### src/rtl/ram_ctrl.sv
// ram_ctrl: burst sequencer for the scratch RAM (posedge read, negedge write).
// Define RAM_CTRL_BOUNDS_EN to reject bursts leaving [0, NUMADDR) via cmd_err.
module ram_ctrl #(
  parameter int WORDSIZE = 16,
  parameter int ADDRSIZE = 5,
  parameter int NUMADDR  = 32
) (
  input  logic                clk,
  input  logic                rst,
  input  logic                cmd_valid,
  output logic                cmd_ready,
  input  logic                cmd_write,
  input  logic [ADDRSIZE-1:0] cmd_addr,
  input  logic [ADDRSIZE-1:0] cmd_len,
  input  logic                wdata_valid,
  output logic                wdata_ready,
  input  logic [WORDSIZE-1:0] wdata,
  output logic                rdata_valid,
  input  logic                rdata_ready,
  output logic [WORDSIZE-1:0] rdata,
  output logic                rdata_last,
  output logic                cmd_done,
`ifdef RAM_CTRL_BOUNDS_EN
  output logic                cmd_err,
`endif
  output logic [ADDRSIZE-1:0] ram_read_addr,
  output logic [ADDRSIZE-1:0] ram_write_addr,
  output logic                ram_rd_en,
  output logic                ram_wr_en,
  output logic                ram_cs,
  output logic [WORDSIZE-1:0] ram_data_in,
  input  logic [WORDSIZE-1:0] ram_data_out
);

  typedef enum logic [1:0] {
    IDLE,
    WRITE,
    READ,
    RD_DRAIN
  } state_e;

  localparam logic [ADDRSIZE-1:0] LAST_ADDR =
    ADDRSIZE'(NUMADDR - 1);
  localparam logic [ADDRSIZE-1:0] ONE = ADDRSIZE'(1);

  state_e state_q, state_d;

  logic [ADDRSIZE-1:0] addr_q, addr_d;
  logic [ADDRSIZE-1:0] cnt_q, cnt_d;
  logic [ADDRSIZE-1:0] raddr_q, raddr_d;
  logic [ADDRSIZE-1:0] waddr_q, waddr_d;
  logic [WORDSIZE-1:0] wdat_q, wdat_d;

  logic rd_en_q, rd_en_d;
  logic rd_last_q, rd_last_d;
  logic cap_q, cap_last_q;
  logic wr_en_q, wr_en_d;
  logic cs_q, cs_d;
  logic done_q, done_d;

  logic [WORDSIZE-1:0] fdata_q [2];
  logic [WORDSIZE-1:0] fdata_d [2];
  logic [1:0]          flast_q, flast_d;
  logic                rptr_q, rptr_d;
  logic                wptr_q, wptr_d;
  logic [1:0]          fcnt_q, fcnt_d;

  logic pop, push, room, oob;

  function automatic logic [ADDRSIZE-1:0] incr(
    input logic [ADDRSIZE-1:0] a
  );
    return (a == LAST_ADDR) ? '0 : a + ONE;
  endfunction

`ifdef RAM_CTRL_BOUNDS_EN
  logic              err_q, err_d;
  logic [ADDRSIZE:0] span;

  assign span = {1'b0, cmd_addr} + {1'b0, cmd_len};
  assign oob  = span >= (ADDRSIZE+1)'(NUMADDR);
  assign cmd_err = err_q;
`else
  assign oob = 1'b0;
`endif

  assign cmd_ready   = (state_q == IDLE);
  assign wdata_ready = (state_q == WRITE);
  assign rdata_valid = (fcnt_q != 2'd0);
  assign rdata       = fdata_q[rptr_q];
  assign rdata_last  = flast_q[rptr_q] & rdata_valid;
  assign cmd_done    = done_q;

  assign ram_read_addr  = raddr_q;
  assign ram_write_addr = waddr_q;
  assign ram_rd_en      = rd_en_q;
  assign ram_wr_en      = wr_en_q;
  assign ram_cs         = cs_q;
  assign ram_data_in    = wdat_q;

  assign pop  = rdata_valid & rdata_ready;
  assign push = cap_q;

  always_comb begin
    fdata_d = fdata_q;
    flast_d = flast_q;
    wptr_d  = wptr_q;
    rptr_d  = rptr_q;
    if (push) begin
      fdata_d[wptr_q] = ram_data_out;
      flast_d[wptr_q] = cap_last_q;
      wptr_d          = ~wptr_q;
    end
    if (pop) begin
      rptr_d = ~rptr_q;
    end
    fcnt_d = fcnt_q + 2'(push) - 2'(pop);
  end

  // A new issue lands in the FIFO two edges later; everything
  // ahead of it must leave at most one slot occupied by then.
  assign room = ({1'b0, fcnt_d} + 3'(rd_en_q)) < 3'd2;

  always_comb begin
    state_d   = state_q;
    addr_d    = addr_q;
    cnt_d     = cnt_q;
    raddr_d   = raddr_q;
    waddr_d   = waddr_q;
    wdat_d    = wdat_q;
    rd_en_d   = 1'b0;
    rd_last_d = 1'b0;
    wr_en_d   = 1'b0;
    done_d    = 1'b0;
`ifdef RAM_CTRL_BOUNDS_EN
    err_d     = 1'b0;
`endif
    unique case (state_q)
      IDLE: begin
        if (cmd_valid) begin
          if (oob) begin
            done_d = 1'b1;
`ifdef RAM_CTRL_BOUNDS_EN
            err_d  = 1'b1;
`endif
          end else if (cmd_write) begin
            state_d = WRITE;
            addr_d  = cmd_addr;
            cnt_d   = cmd_len;
          end else begin
            rd_en_d   = 1'b1;
            raddr_d   = cmd_addr;
            rd_last_d = (cmd_len == '0);
            addr_d    = incr(cmd_addr);
            cnt_d     = cmd_len - ONE;
            state_d   = (cmd_len == '0) ? RD_DRAIN : READ;
          end
        end
      end
      WRITE: begin
        if (wdata_valid) begin
          wr_en_d = 1'b1;
          waddr_d = addr_q;
          wdat_d  = wdata;
          addr_d  = incr(addr_q);
          cnt_d   = cnt_q - ONE;
          if (cnt_q == '0) begin
            state_d = IDLE;
            done_d  = 1'b1;
          end
        end
      end
      READ: begin
        if (room) begin
          rd_en_d   = 1'b1;
          raddr_d   = addr_q;
          rd_last_d = (cnt_q == '0);
          addr_d    = incr(addr_q);
          cnt_d     = cnt_q - ONE;
          if (cnt_q == '0) begin
            state_d = RD_DRAIN;
          end
        end
      end
      RD_DRAIN: begin
        if (pop && rdata_last) begin
          state_d = IDLE;
          done_d  = 1'b1;
        end
      end
      default: ;
    endcase
    // Keep the RAM selected while a write commits or read data is in flight.
    cs_d = (state_d != IDLE) | rd_en_d | wr_en_d | rd_en_q;
  end

  always_ff @(posedge clk) begin
    if (rst) begin
      state_q    <= IDLE;
      addr_q     <= '0;
      cnt_q      <= '0;
      raddr_q    <= '0;
      waddr_q    <= '0;
      wdat_q     <= '0;
      rd_en_q    <= 1'b0;
      rd_last_q  <= 1'b0;
      cap_q      <= 1'b0;
      cap_last_q <= 1'b0;
      wr_en_q    <= 1'b0;
      cs_q       <= 1'b0;
      done_q     <= 1'b0;
      fdata_q    <= '{default: '0};
      flast_q    <= '0;
      rptr_q     <= 1'b0;
      wptr_q     <= 1'b0;
      fcnt_q     <= '0;
`ifdef RAM_CTRL_BOUNDS_EN
      err_q      <= 1'b0;
`endif
    end else begin
      state_q    <= state_d;
      addr_q     <= addr_d;
      cnt_q      <= cnt_d;
      raddr_q    <= raddr_d;
      waddr_q    <= waddr_d;
      wdat_q     <= wdat_d;
      rd_en_q    <= rd_en_d;
      rd_last_q  <= rd_last_d;
      cap_q      <= rd_en_q;
      cap_last_q <= rd_last_q;
      wr_en_q    <= wr_en_d;
      cs_q       <= cs_d;
      done_q     <= done_d;
      fdata_q    <= fdata_d;
      flast_q    <= flast_d;
      rptr_q     <= rptr_d;
      wptr_q     <= wptr_d;
      fcnt_q     <= fcnt_d;
`ifdef RAM_CTRL_BOUNDS_EN
      err_q      <= err_d;
`endif
    end
  end

endmodule

### config.mk
export PLATFORM = asap7
export DESIGN_NAME = ram_ctrl
export DESIGN_NICKNAME = d
export VERILOG_FILES = /design/src/rtl/ram_ctrl.sv
export SDC_FILE = /design/constraint.sdc
export NUM_CORES = 1
export LEC_CHECK = 0
export BUFFER_PORTS_ARGS = -buffer_cell BUFx2_ASAP7_75t_R
export CORE_AREA = 1.2 1.2 15.3 15.5
export CORNER = BC
export CTS_CLUSTER_SIZE = 10
export DETAILED_ROUTE_END_ITERATION = 6
export DIE_AREA = 0 0 16.5 16.7
export GPL_TIMING_DRIVEN = 1
export PLACE_DENSITY = 0.6
export SYNTH_ARGS = -nofsm -noshare
export SYNTH_HDL_FRONTEND = slang
export SYNTH_SLANG_ARGS = --single-unit
### constraint.sdc
# times in ps, capacitances in fF
create_clock -name clk -period 177 [get_ports clk]
set_input_delay 17.7 -clock clk [delete_from_list [all_inputs] [get_ports clk]]
set_output_delay 17.7 -clock clk [all_outputs]
set_load 0.5 [all_outputs]
==> reports/results.ini, run 1 <==
[clock_tree]
cts_max_path_buffers = 2
tritoncts = built
htreeDepth = 3
numCtsBuffers = 9
clkLatencyLatePin_ps = 48
cts-root-buf = BUFx4
numClockSinks = 83
clk_pin_slew_ps = 20

[synthesis]
synth_top_flop_cell = DFFHQNx1
synth_area_um2 = 60.0
ys_types = 26
ys_seq_elements = 83
avgSynthCellArea_um2 = 0.126
synth_nets = 524
synth_top_cells_by_area = DFFHQNx1 40%, OA211x2 13%, NAND2x1 12%
synth_common_cells = 83 x DFFHQNx1, 79 x NAND2x1, 67 x OA211x2, 64 x INVx1, 30 x BUFx2
ys_seq_area_share_pct = 40.4
synth_most_common_cell = DFFHQNx1
async_flop_share_pct = 0
yosysTopAreaCellShare_pct = 40.4
yosysWarnings = 1
syn_inst = 476
synth_area_leader_cell = DFFHQNx1

[pwr]
swShare_pct = 29.1
p_leak_nw = 54.0
powerDensity_mw_per_mm2 = 26100
p_clk_share_pct = 25.7
p_sw_uw = 590
combinationalPowerShare_pct = 32.0
p_int_mw = 1.44
ir_drop_uv = 5150
pwr-share-seq_pct = 42.3

[setup_path]
cp_slowest_stage_delay_ps = 47
critPathRequiredTime_ps = 215
startpoint_type = flop
path_buf_inv = 1
path_class = flop to flop
endpoint_kind = flop
cp_max_fo = 5
worst_path_max_delay_cell = DFFHQNx1
cp.arrival_ps = 227
cpLargestDelayFamily = compound AO/OA/AOI/OAI gates
path_cells = OR4x1 > OA21x2 > AO32x2 > BUFx6f > OR3x1 > AOI211x1

[place]
port_buffers = 97
finalWeightedCongestion = 0.519
detailed_place_hpwl_um = 916

[timing]
slew_viol_final = 0
timing.hold.ws_ps = 2.42
setup_viol = 32
rsz0062_at_grt = true
setup_ws_ps = -12.4
finClkSkew_ps = 2.76
hold_violations = 0
fin_crit_sh_pct = 107
fin_tns_setup_ps = -269
period_needed_ps = 189
fmax_mhz = 5280
relSlewSlack_pct = 73.1
worstMarginPinSlew_ps = 86.2

[grt]
grt_overflow = 0
grt_pass1_wl_um = 2100
grt_usage_pct = 5.82
grt_max_degree = 74
first_global_vias = 4432

[detailed_routing]
wl_um = 1320
drt-wirelength-per-cell_um = 1.80
vias = 4682
avgViaCountPerCell = 6.37
drtIter0Drc = 58
first_pass_iters = 3
antenna_left = 0
wl_m3_um = 615
wl_m2_um = 525
wl_m4_um = 124
remaining_drc_errors = 0

[floorplan]
die_w_um = 16.5
chipHeight_um = 16.7
ios = 98
dieArea_um2 = 276
placementRows = 52
coreArea_um2 = 197
initial_utilization_pct = 30.4

[cells_and_area]
num-nets-final = 674
drive_gt1_share_pct = 55.3
antennaDiodeCount = 0
area_delta_synth_final_pct = 29.9

[status]
status = complete, but fails checks
violations = setup timing

[worst_hold_path]
hp-class = primary input to flop

[job]
maxCapViolations = 0

[registers in the layout (all words and copies together), names as in the netlist, 2 cells and up]
register / cells
addr_q: 5
cnt_q: 5
fcnt_q: 2
fdata_q: 32
flast_q: 2
ram_data_in: 16
ram_read_addr: 5
ram_write_addr: 5
state_q: 2
[worst reg2reg max path: cells and delay by family, from the launching register on]
kind,cells,stage delay (ps)
AND/OR/NAND/NOR,2,54
buffers and inverters,1,18
flip-flops,1,47
AO/OA/AOI/OAI,3,60
[cell usage in the layout (no fill, tap or decap), types with 17 or more instances in the layout]
cell type / instances
OR2x2: 20
AO21x1: 18
AND2x2: 17
NAND2x1: 67
BUFx3: 41
BUFx2: 118
OA211x2: 67
INVx1: 64
OA21x2: 25
DFFHQNx1: 82
[through the flow]
stage	setup slack [ps]	power [mW]	instance area, um^2	utilization (%)	instances
floorplan	-13.2	1.33	60.0	-	476
global placement	-9.88	1.47	70.6	35.8	675
detailed placement	-12.9	1.47	70.6	35.8	675
CTS	-12.9	2.02	76.2	38.7	731
global route	-18.3	2.09	77.9	39.5	735
finish	-12.4	2.03	77.9	39.5	735
[power by group through the flow]
stage / combinational [mW] / sequential (mW) / clock, mW
2_1_floorplan: 0.445 / 0.883 / 0
3_3_place_gp: 0.585 / 0.884 / 0
3_5_place_dp: 0.591 / 0.884 / 0
4_1_cts: 0.634 / 0.857 / 0.531
5_1_grt: 0.679 / 0.862 / 0.550
6_report: 0.649 / 0.859 / 0.522
[routing by layer]
layer	GRT usage (%)	share of wire [%]
M7	0	0
M6	0	0
M5	2.15	4.1
M4	1.99	9.4
M3	11.1	47
M2	13.2	40
[path summary, 6_finish.rpt]
check                   startpoint           to  depth (start not counted)  slack [ps]
setup / recovery         fcnt_q[0]     cnt_q[2]                          6         -12
hold / removal    ram_data_out[12]  fdata_q[12]                          3           2
hold reg to reg          rd_last_q   cap_last_q                          1          34
setup reg to reg         fcnt_q[0]     cnt_q[2]                          6         -12
[cell families (layout without fill, tap and decap cells)]
kind of cell / count (synthesis) / in the layout / synth area share, %
simple gates: 150 / 150 / 22.2
compound gates: 130 / 130 / 24.4
buf+inv: 99 / 254 / 9.34
flops: 83 / 83 / 40.4
xor+xnor: 14 / 14 / 3.75
[layout make-up]
| type | count | area (um^2) |
|---|---|---|
| Fill cell | 969 | 119 |
| Multi-Input combinational cell | 294 | 30.9 |
| Sequential cell | 83 | 24.2 |
| Timing Repair Buffer | 174 | 14.9 |
| Tap cell | 104 | 3.03 |
| Inverter | 64 | 2.80 |
| Clock buffer | 12 | 1.66 |
| Clock inverter | 4 | 0.350 |
[repair_timing]
item,in CTS,in global routing
setup endpoints to repair,33,36
endpoints found under the hold margin,40,0
resized for setup,28,23
gates cloned,4,1
setup buffers,4,3
hold buffers,32,0
pin swaps,7,3
(Power assumes the default switching activity.)
==> inputs of run 2 (changes only) <==
--- a/config.mk
+++ b/config.mk
@@ -12,7 +12,7 @@
 export DETAILED_ROUTE_END_ITERATION = 6
 export DIE_AREA = 0 0 16.5 16.7
 export GPL_TIMING_DRIVEN = 1
-export PLACE_DENSITY = 0.6
+export PLACE_DENSITY_LB_ADDON = 0.1
 export SYNTH_ARGS = -nofsm -noshare
 export SYNTH_HDL_FRONTEND = slang
 export SYNTH_SLANG_ARGS = --single-unit
==> constraint.sdc (replaced) <==
# times in ps, capacitances in fF
create_clock -name clk -period 229 [get_ports clk]
set_input_delay 22.9 -clock clk [delete_from_list [all_inputs] [get_ports clk]]
set_output_delay 22.9 -clock clk [all_outputs]
set_load 0.5 [all_outputs]
==> reports/results.ini, run 2 (synthesis results as in run 1) <==
[setup_path]
critPathRequiredTime_ps = 206  ; -8 ps
cp.arrival_ps = 188  ; -39 ps
worst_path_max_delay_cell = DFFHQNx1
path_cells = BUFx4f > NAND2x1 > OA21x2 > BUFx2
startpoint_type = flop
cp_max_fo = 32  ; +27
path_class = flop to output pin
r2r_slack_ps = 18  ; +31 ps
cp_slowest_stage_delay_ps = 51  ; +4 ps
endpoint_kind = output pin

[cells_and_area]
antennaDiodeCount = 0  ; unchanged
top_register = fdata_q
largest_reg_flops = 32  ; unchanged
num-nets-final = 623  ; -7.6%
fill_cells = 1003  ; +3.5%
area_delta_synth_final_pct = 18.4
mostFrequentLayoutCell = BUFx2
final_cell_mix = 114 x BUFx2, 83 x DFFHQNx1, 79 x NAND2x1
drive_gt1_share_pct = 48.7  ; -6.6 points

[floorplan]
dieArea_um2 = 276  ; unchanged
die_w_um = 16.5  ; unchanged
coreArea_um2 = 197  ; unchanged
ios = 98  ; unchanged
placementRows = 52  ; unchanged
initial_utilization_pct = 30.4  ; unchanged
chipHeight_um = 16.7  ; unchanged

[place]
finalWeightedCongestion = 0.531  ; +2.4%
detailed_place_hpwl_um = 934  ; +2.0%
port_buffers = 97  ; unchanged

[clock_tree]
clkLatencyLatePin_ps = 48  ; about the same
numCtsBuffers = 9  ; unchanged
numClockSinks = 83  ; unchanged
clk_pin_slew_ps = 19  ; about the same
cts-root-buf = BUFx4
htreeDepth = 3  ; unchanged
cts_max_path_buffers = 2  ; unchanged
cts_setup_buffers = 0  ; -4
tritoncts = built

[timing]
timing.hold.ws_ps = 4.49  ; +2.07 ps
period_needed_ps = 211
finClkSkew_ps = 2.92  ; +0.162 ps
setup_viol = 0  ; -100%
hold_violations = 0  ; unchanged
fmax_mhz = 4740
slew_viol_final = 0  ; unchanged
rsz0062_at_grt = false
fin_crit_sh_pct = 92.1
worstMarginPinSlew_ps = 124  ; +38.0 ps
relSlewSlack_pct = 61.2  ; -12 points
fin_tns_setup_ps = 0  ; +269 ps

[pwr]
powerDensity_mw_per_mm2 = 20200  ; -23%
p_sw_uw = 427  ; -28%
p_clk_share_pct = 24.0  ; -1.7 points
pwr-share-seq_pct = 47.1  ; +4.8 points
combinationalPowerShare_pct = 28.9  ; -3.1 points
p_int_mw = 1.01  ; -30%
ir_drop_uv = 4020  ; -22%
p_leak_nw = 45.3  ; -16%
swShare_pct = 29.8  ; +0.74 points

[detailed_routing]
wl_um = 1320  ; -0.38%
drtIter0Drc = 97  ; +67%
antenna_left = 0  ; unchanged
first_pass_iters = 4  ; +1
drt-wirelength-per-cell_um = 1.93  ; +7.2%
avgViaCountPerCell = 6.41  ; +0.56%
wl_m3_um = 605  ; -1.6%
wl_m2_um = 550  ; +4.8%
wl_m4_um = 101  ; -19%
remaining_drc_errors = 0  ; unchanged
vias = 4375  ; -6.6%

[grt]
grt_max_degree = 35  ; -53%
grt_overflow = 0  ; unchanged
grt_pass1_wl_um = 2010  ; -3.9%
first_global_vias = 4169  ; -5.9%
grt_usage_pct = 5.77  ; -0.053 points

[job]
maxCapViolations = 0  ; unchanged

[worst_hold_path]
hp-class = primary input to flop

[status]
status = complete, no violations

==> run 2: cell count changes in the layout (fill, tap and decap cells not counted), sizes merged <==
| cell | delta |
|---|---|
| BUF | -51 |
| INV | -1 |
==> run 2: critical path, delay by kind of cell (launching register included) <==
family                 cells  cell delay, ps
and+or+nand+nor            1              15
DFF                        1              51
AOI/OAI and AO/OA          1              17
buffers and inverters      2              49
==> run 2: area by class of cell <==
class                   instances  area, um^2  area share (%)
well taps                     104        3.03            4.27
inverters                      64        2.80            3.94
clock buffers                  12        1.34            1.89
clock inverters                 3       0.262           0.370
repair buffers                123        9.20            13.0
flip-flops and latches         83        24.2            34.1
multi-input cells             294        30.2            42.5
==> run 2: worst paths after layout <==
path	startpoint	to	cells after the start
worst max-delay path	rptr_q	rdata[10]	4
worst min-delay path	rst	cnt_q[3]	3
worst max register to register	cap_q	ram_read_addr[3]	5
worst min register to register	rd_last_q	cap_last_q	1
==> run 2: per-stage QoR <==
stage	std cells	area, um^2	total power, mW	util, %	setup WS [ps]
floorplan	476	60.0	1.02	-	38.0
global placement	652	68.2	1.11	34.6	21.3
detailed placement	652	68.2	1.11	34.6	17.9
CTS	683	71.0	1.45	36.0	9.08
global route	683	71.0	1.48	36.0	7.24
finish	683	71.0	1.43	36.0	18.1
==> run 2: metal layers <==
metal  GRT usage [%]  part of all wire (%)  vias up
M1                 -                     -     1779
M2              13.1                    42     2338
M3              11.0                    46      189
M4              1.79                   7.7       67
M5              2.37                   4.3        2
M6                 0                     0        0
M7                 0                     0        -
==> run 2: power by group through the flow <==
stage	registers, mW	logic, mW	clock network, mW
after floorplan	0.683	0.342	0
after global placement	0.697	0.410	0
after detailed placement	0.697	0.411	0
after CTS	0.675	0.419	0.354
after global routing	0.678	0.437	0.369
final	0.675	0.414	0.344
==> run 2: repair_timing <==
| action | in CTS | in global routing |
|---|---|---|
| resized for setup | 0 | 2 |
| setup endpoints to repair | 0 | 1 |
| hold buffers | 16 | 0 |
| endpoints found under the hold margin | 32 | 0 |
==> inputs of run 3 (changes only) <==
==> config.mk (replaced) <==
export PLATFORM = asap7
export DESIGN_NAME = ram_ctrl
export DESIGN_NICKNAME = d
export VERILOG_FILES = /design/src/rtl/ram_ctrl.sv
export SDC_FILE = /design/constraint.sdc
export NUM_CORES = 1
export LEC_CHECK = 0
export ABC_AREA = 1
export BUFFER_PORTS_ARGS = -buffer_cell BUFx2_ASAP7_75t_R
export CORE_AREA = 1.2 1.2 15.8 16
export CORNER = BC
export CTS_CLUSTER_SIZE = 10
export DETAILED_ROUTE_END_ITERATION = 6
export DIE_AREA = 0 0 17 17.2
export GPL_TIMING_DRIVEN = 1
export PLACE_DENSITY_LB_ADDON = 0.1
export RECOVER_POWER = 50
export SKIP_CTS_REPAIR_TIMING = 1
export SYNTH_ARGS = -nofsm -noshare
export SYNTH_HDL_FRONTEND = slang
export SYNTH_SLANG_ARGS = --single-unit
==> reports/results.ini, run 3 <==
[detailed_routing]
remaining_drc_errors = 0  ; unchanged
wl_um = 1450  ; +10%
vias = 4756  ; +8.7%
drtIter0Drc = 38  ; -61%
avgViaCountPerCell = 6.20  ; -3.2%
antenna_left = 0  ; unchanged
drt-wirelength-per-cell_um = 1.89  ; -2.1%
first_pass_iters = 4  ; unchanged

[clock_tree]
clk_pin_slew_ps = 22  ; +2 ps
numClockSinks = 83  ; unchanged
numCtsBuffers = 9  ; unchanged
htreeDepth = 3  ; unchanged
cts_max_path_buffers = 2  ; unchanged
tritoncts = built
cts-root-buf = BUFx4
clkLatencyLatePin_ps = 49  ; about the same

[place]
finalWeightedCongestion = 0.528  ; -0.62%
detailed_place_hpwl_um = 1050  ; +12%
dp.cells = 702  ; +7.7%
port_buffers = 97  ; unchanged
place_ws_ps = 24.0  ; +6.03 ps

[floorplan]
initial_utilization_pct = 30.7  ; +0.30 points
ios = 98  ; unchanged
die_w_um = 17  ; +3.0%
coreArea_um2 = 212  ; +7.4%
chipHeight_um = 17.2  ; +3.0%
dieArea_um2 = 292  ; +6.1%
placementRows = 54  ; +3.8%

[setup_path]
path_class = flop to output pin
worst_path_max_delay_cell = DFFHQNx1
cp.arrival_ps = 196  ; +8 ps
cp_max_fo = 33  ; +3.1%
startpoint_type = flop
critPathRequiredTime_ps = 206  ; about the same
path_buf_inv = 2  ; unchanged
cp_slowest_stage_delay_ps = 46  ; -5 ps
endpoint_kind = output pin
path_cells = BUFx4 > NOR2x1 > AO21x1 > BUFx2
cpLargestDelayFamily = buffers and inverters

[cells_and_area]
largest_reg_flops = 32  ; unchanged
top_register = fdata_q
fill_cells = 1049  ; +4.6%
stdcell_count = 767  ; +12%
area_delta_synth_final_pct = 21.9
num-nets-final = 702  ; +13%
mostFrequentLayoutCell = BUFx2
final_cell_mix = 147 x BUFx2, 83 x DFFHQNx1, 79 x INVx1
drive_gt1_share_pct = 42.8  ; -5.9 points
antennaDiodeCount = 0  ; unchanged

[pwr]
finalPower_mw = 1.51  ; +5.4%
powerDensity_mw_per_mm2 = 19100  ; -5.6%
ir_drop_uv = 3450  ; -14%
p_leak_nw = 49.2  ; +8.5%

[timing]
hold_violations = 0  ; unchanged
worstMarginPinSlew_ps = 75.8  ; -48.4 ps
slew_viol_final = 0  ; unchanged
period_needed_ps = 218  ; +7.59 ps
fin_crit_sh_pct = 95.4  ; +3.3 points
rsz0062_at_grt = false
fmax_mhz = 4580  ; -3.5%
relSlewSlack_pct = 76.3  ; +15 points
setup_ws_ps = 10.5  ; -7.59 ps
timing.hold.ws_ps = 2.18  ; -2.31 ps
finClkSkew_ps = 3.24  ; +0.314 ps
fin_tns_setup_ps = 0  ; unchanged
setup_viol = 0  ; unchanged

[synthesis]
synth_top_flop_cell = DFFHQNx1
async_flop_share_pct = 0  ; unchanged
avgSynthCellArea_um2 = 0.126  ; +0.29%
synth_area_leader_cell = DFFHQNx1
synth_common_cells = 83 x DFFHQNx1, 78 x INVx1, 50 x OA21x2, 49 x NAND2x1, 38 x NOR2x1
ys_types = 34  ; +31%
synth_nets = 563  ; +7.4%
ys_seq_elements = 83  ; unchanged
synth_top_cells_by_area = DFFHQNx1 37%, OA21x2 7.8%, NAND2x1 6.6%
synth_area_um2 = 65.1  ; +8.5%
yosysTopAreaCellShare_pct = 37.2  ; -3.2 points
yosysWarnings = 1  ; unchanged
syn_inst = 515  ; +8.2%
ys_seq_area_share_pct = 37.2  ; -3.2 points
synth_most_common_cell = DFFHQNx1

[status]
status = complete, no violations

[grt]
grt_max_degree = 44  ; +26%
grt_overflow = 0  ; unchanged
grt_usage_pct = 5.99  ; +0.22 points
first_global_vias = 4447  ; +6.7%
grt_pass1_wl_um = 2240  ; +11%

[worst_hold_path]
hp-class = primary input to flop

[job]
maxCapViolations = 0  ; unchanged

[run 3: worst min-delay path, cell delays in order]
cell and delay (ps):
BUFx2 11, BUFx2 14, AND3x1 15
[run 3: kinds of logic after synthesis]
family                    count (synthesis)  synth area share, %
AOI/OAI and AO/OA                       172                 28.6
and+or+nand+nor                         135                 21.6
buffers and inverters                   116                 10.3
DFF                                      83                 37.2
xor gates and xnor gates                  9                 2.26
[run 3: final timing paths]
path	start	end	slack (ps)	cells past startpoint
setup / recovery	rptr_q	rdata[9]	11	4
hold / removal	wdata_valid	ram_wr_en	2	3
setup reg to reg	fcnt_q[1]	cnt_q[3]	19	8
hold reg to reg	rd_last_q	cap_last_q	33	1
[run 3: per-layer routing]
layer | vias up | wire [um] | global-route usage (%)
M1 | 1957 | - | -
M2 | 2547 | 598 | 13.0
M6 | 0 | 0 | 0
M7 | - | 0 | 0
M3 | 188 | 698 | 11.9
M4 | 64 | 89 | 1.88
M5 | 0 | 59 | 2.40
[run 3: per-stage QoR]
step | instance area [um^2] | util (%)
after floorplan | 65.1 | -
after global placement | 73.8 | 34.8
after detailed placement | 73.8 | 34.8
after CTS | 75.7 | 35.7
after global routing | 79.3 | 37.4
final | 79.3 | 37.4
[run 3: cell type report]
class,instances,area (um^2),area share (%)
multi-input combinational,316,34.1,43.1
sequential,83,24.2,30.5
clock buffer,10,1.36,1.71
timing repair buffer,160,12.0,15.2
clock inverter,6,0.554,0.699
inverter,84,3.83,4.84
tap,108,3.15,3.97
[run 3: report_power, final]
group	leakage, nW	switching [mW]	total [mW]	internal (mW)
clock network	1.57	0.221	0.392	0.171
registers	13.6	0.0351	0.657	0.622
logic	34.1	0.246	0.461	0.214
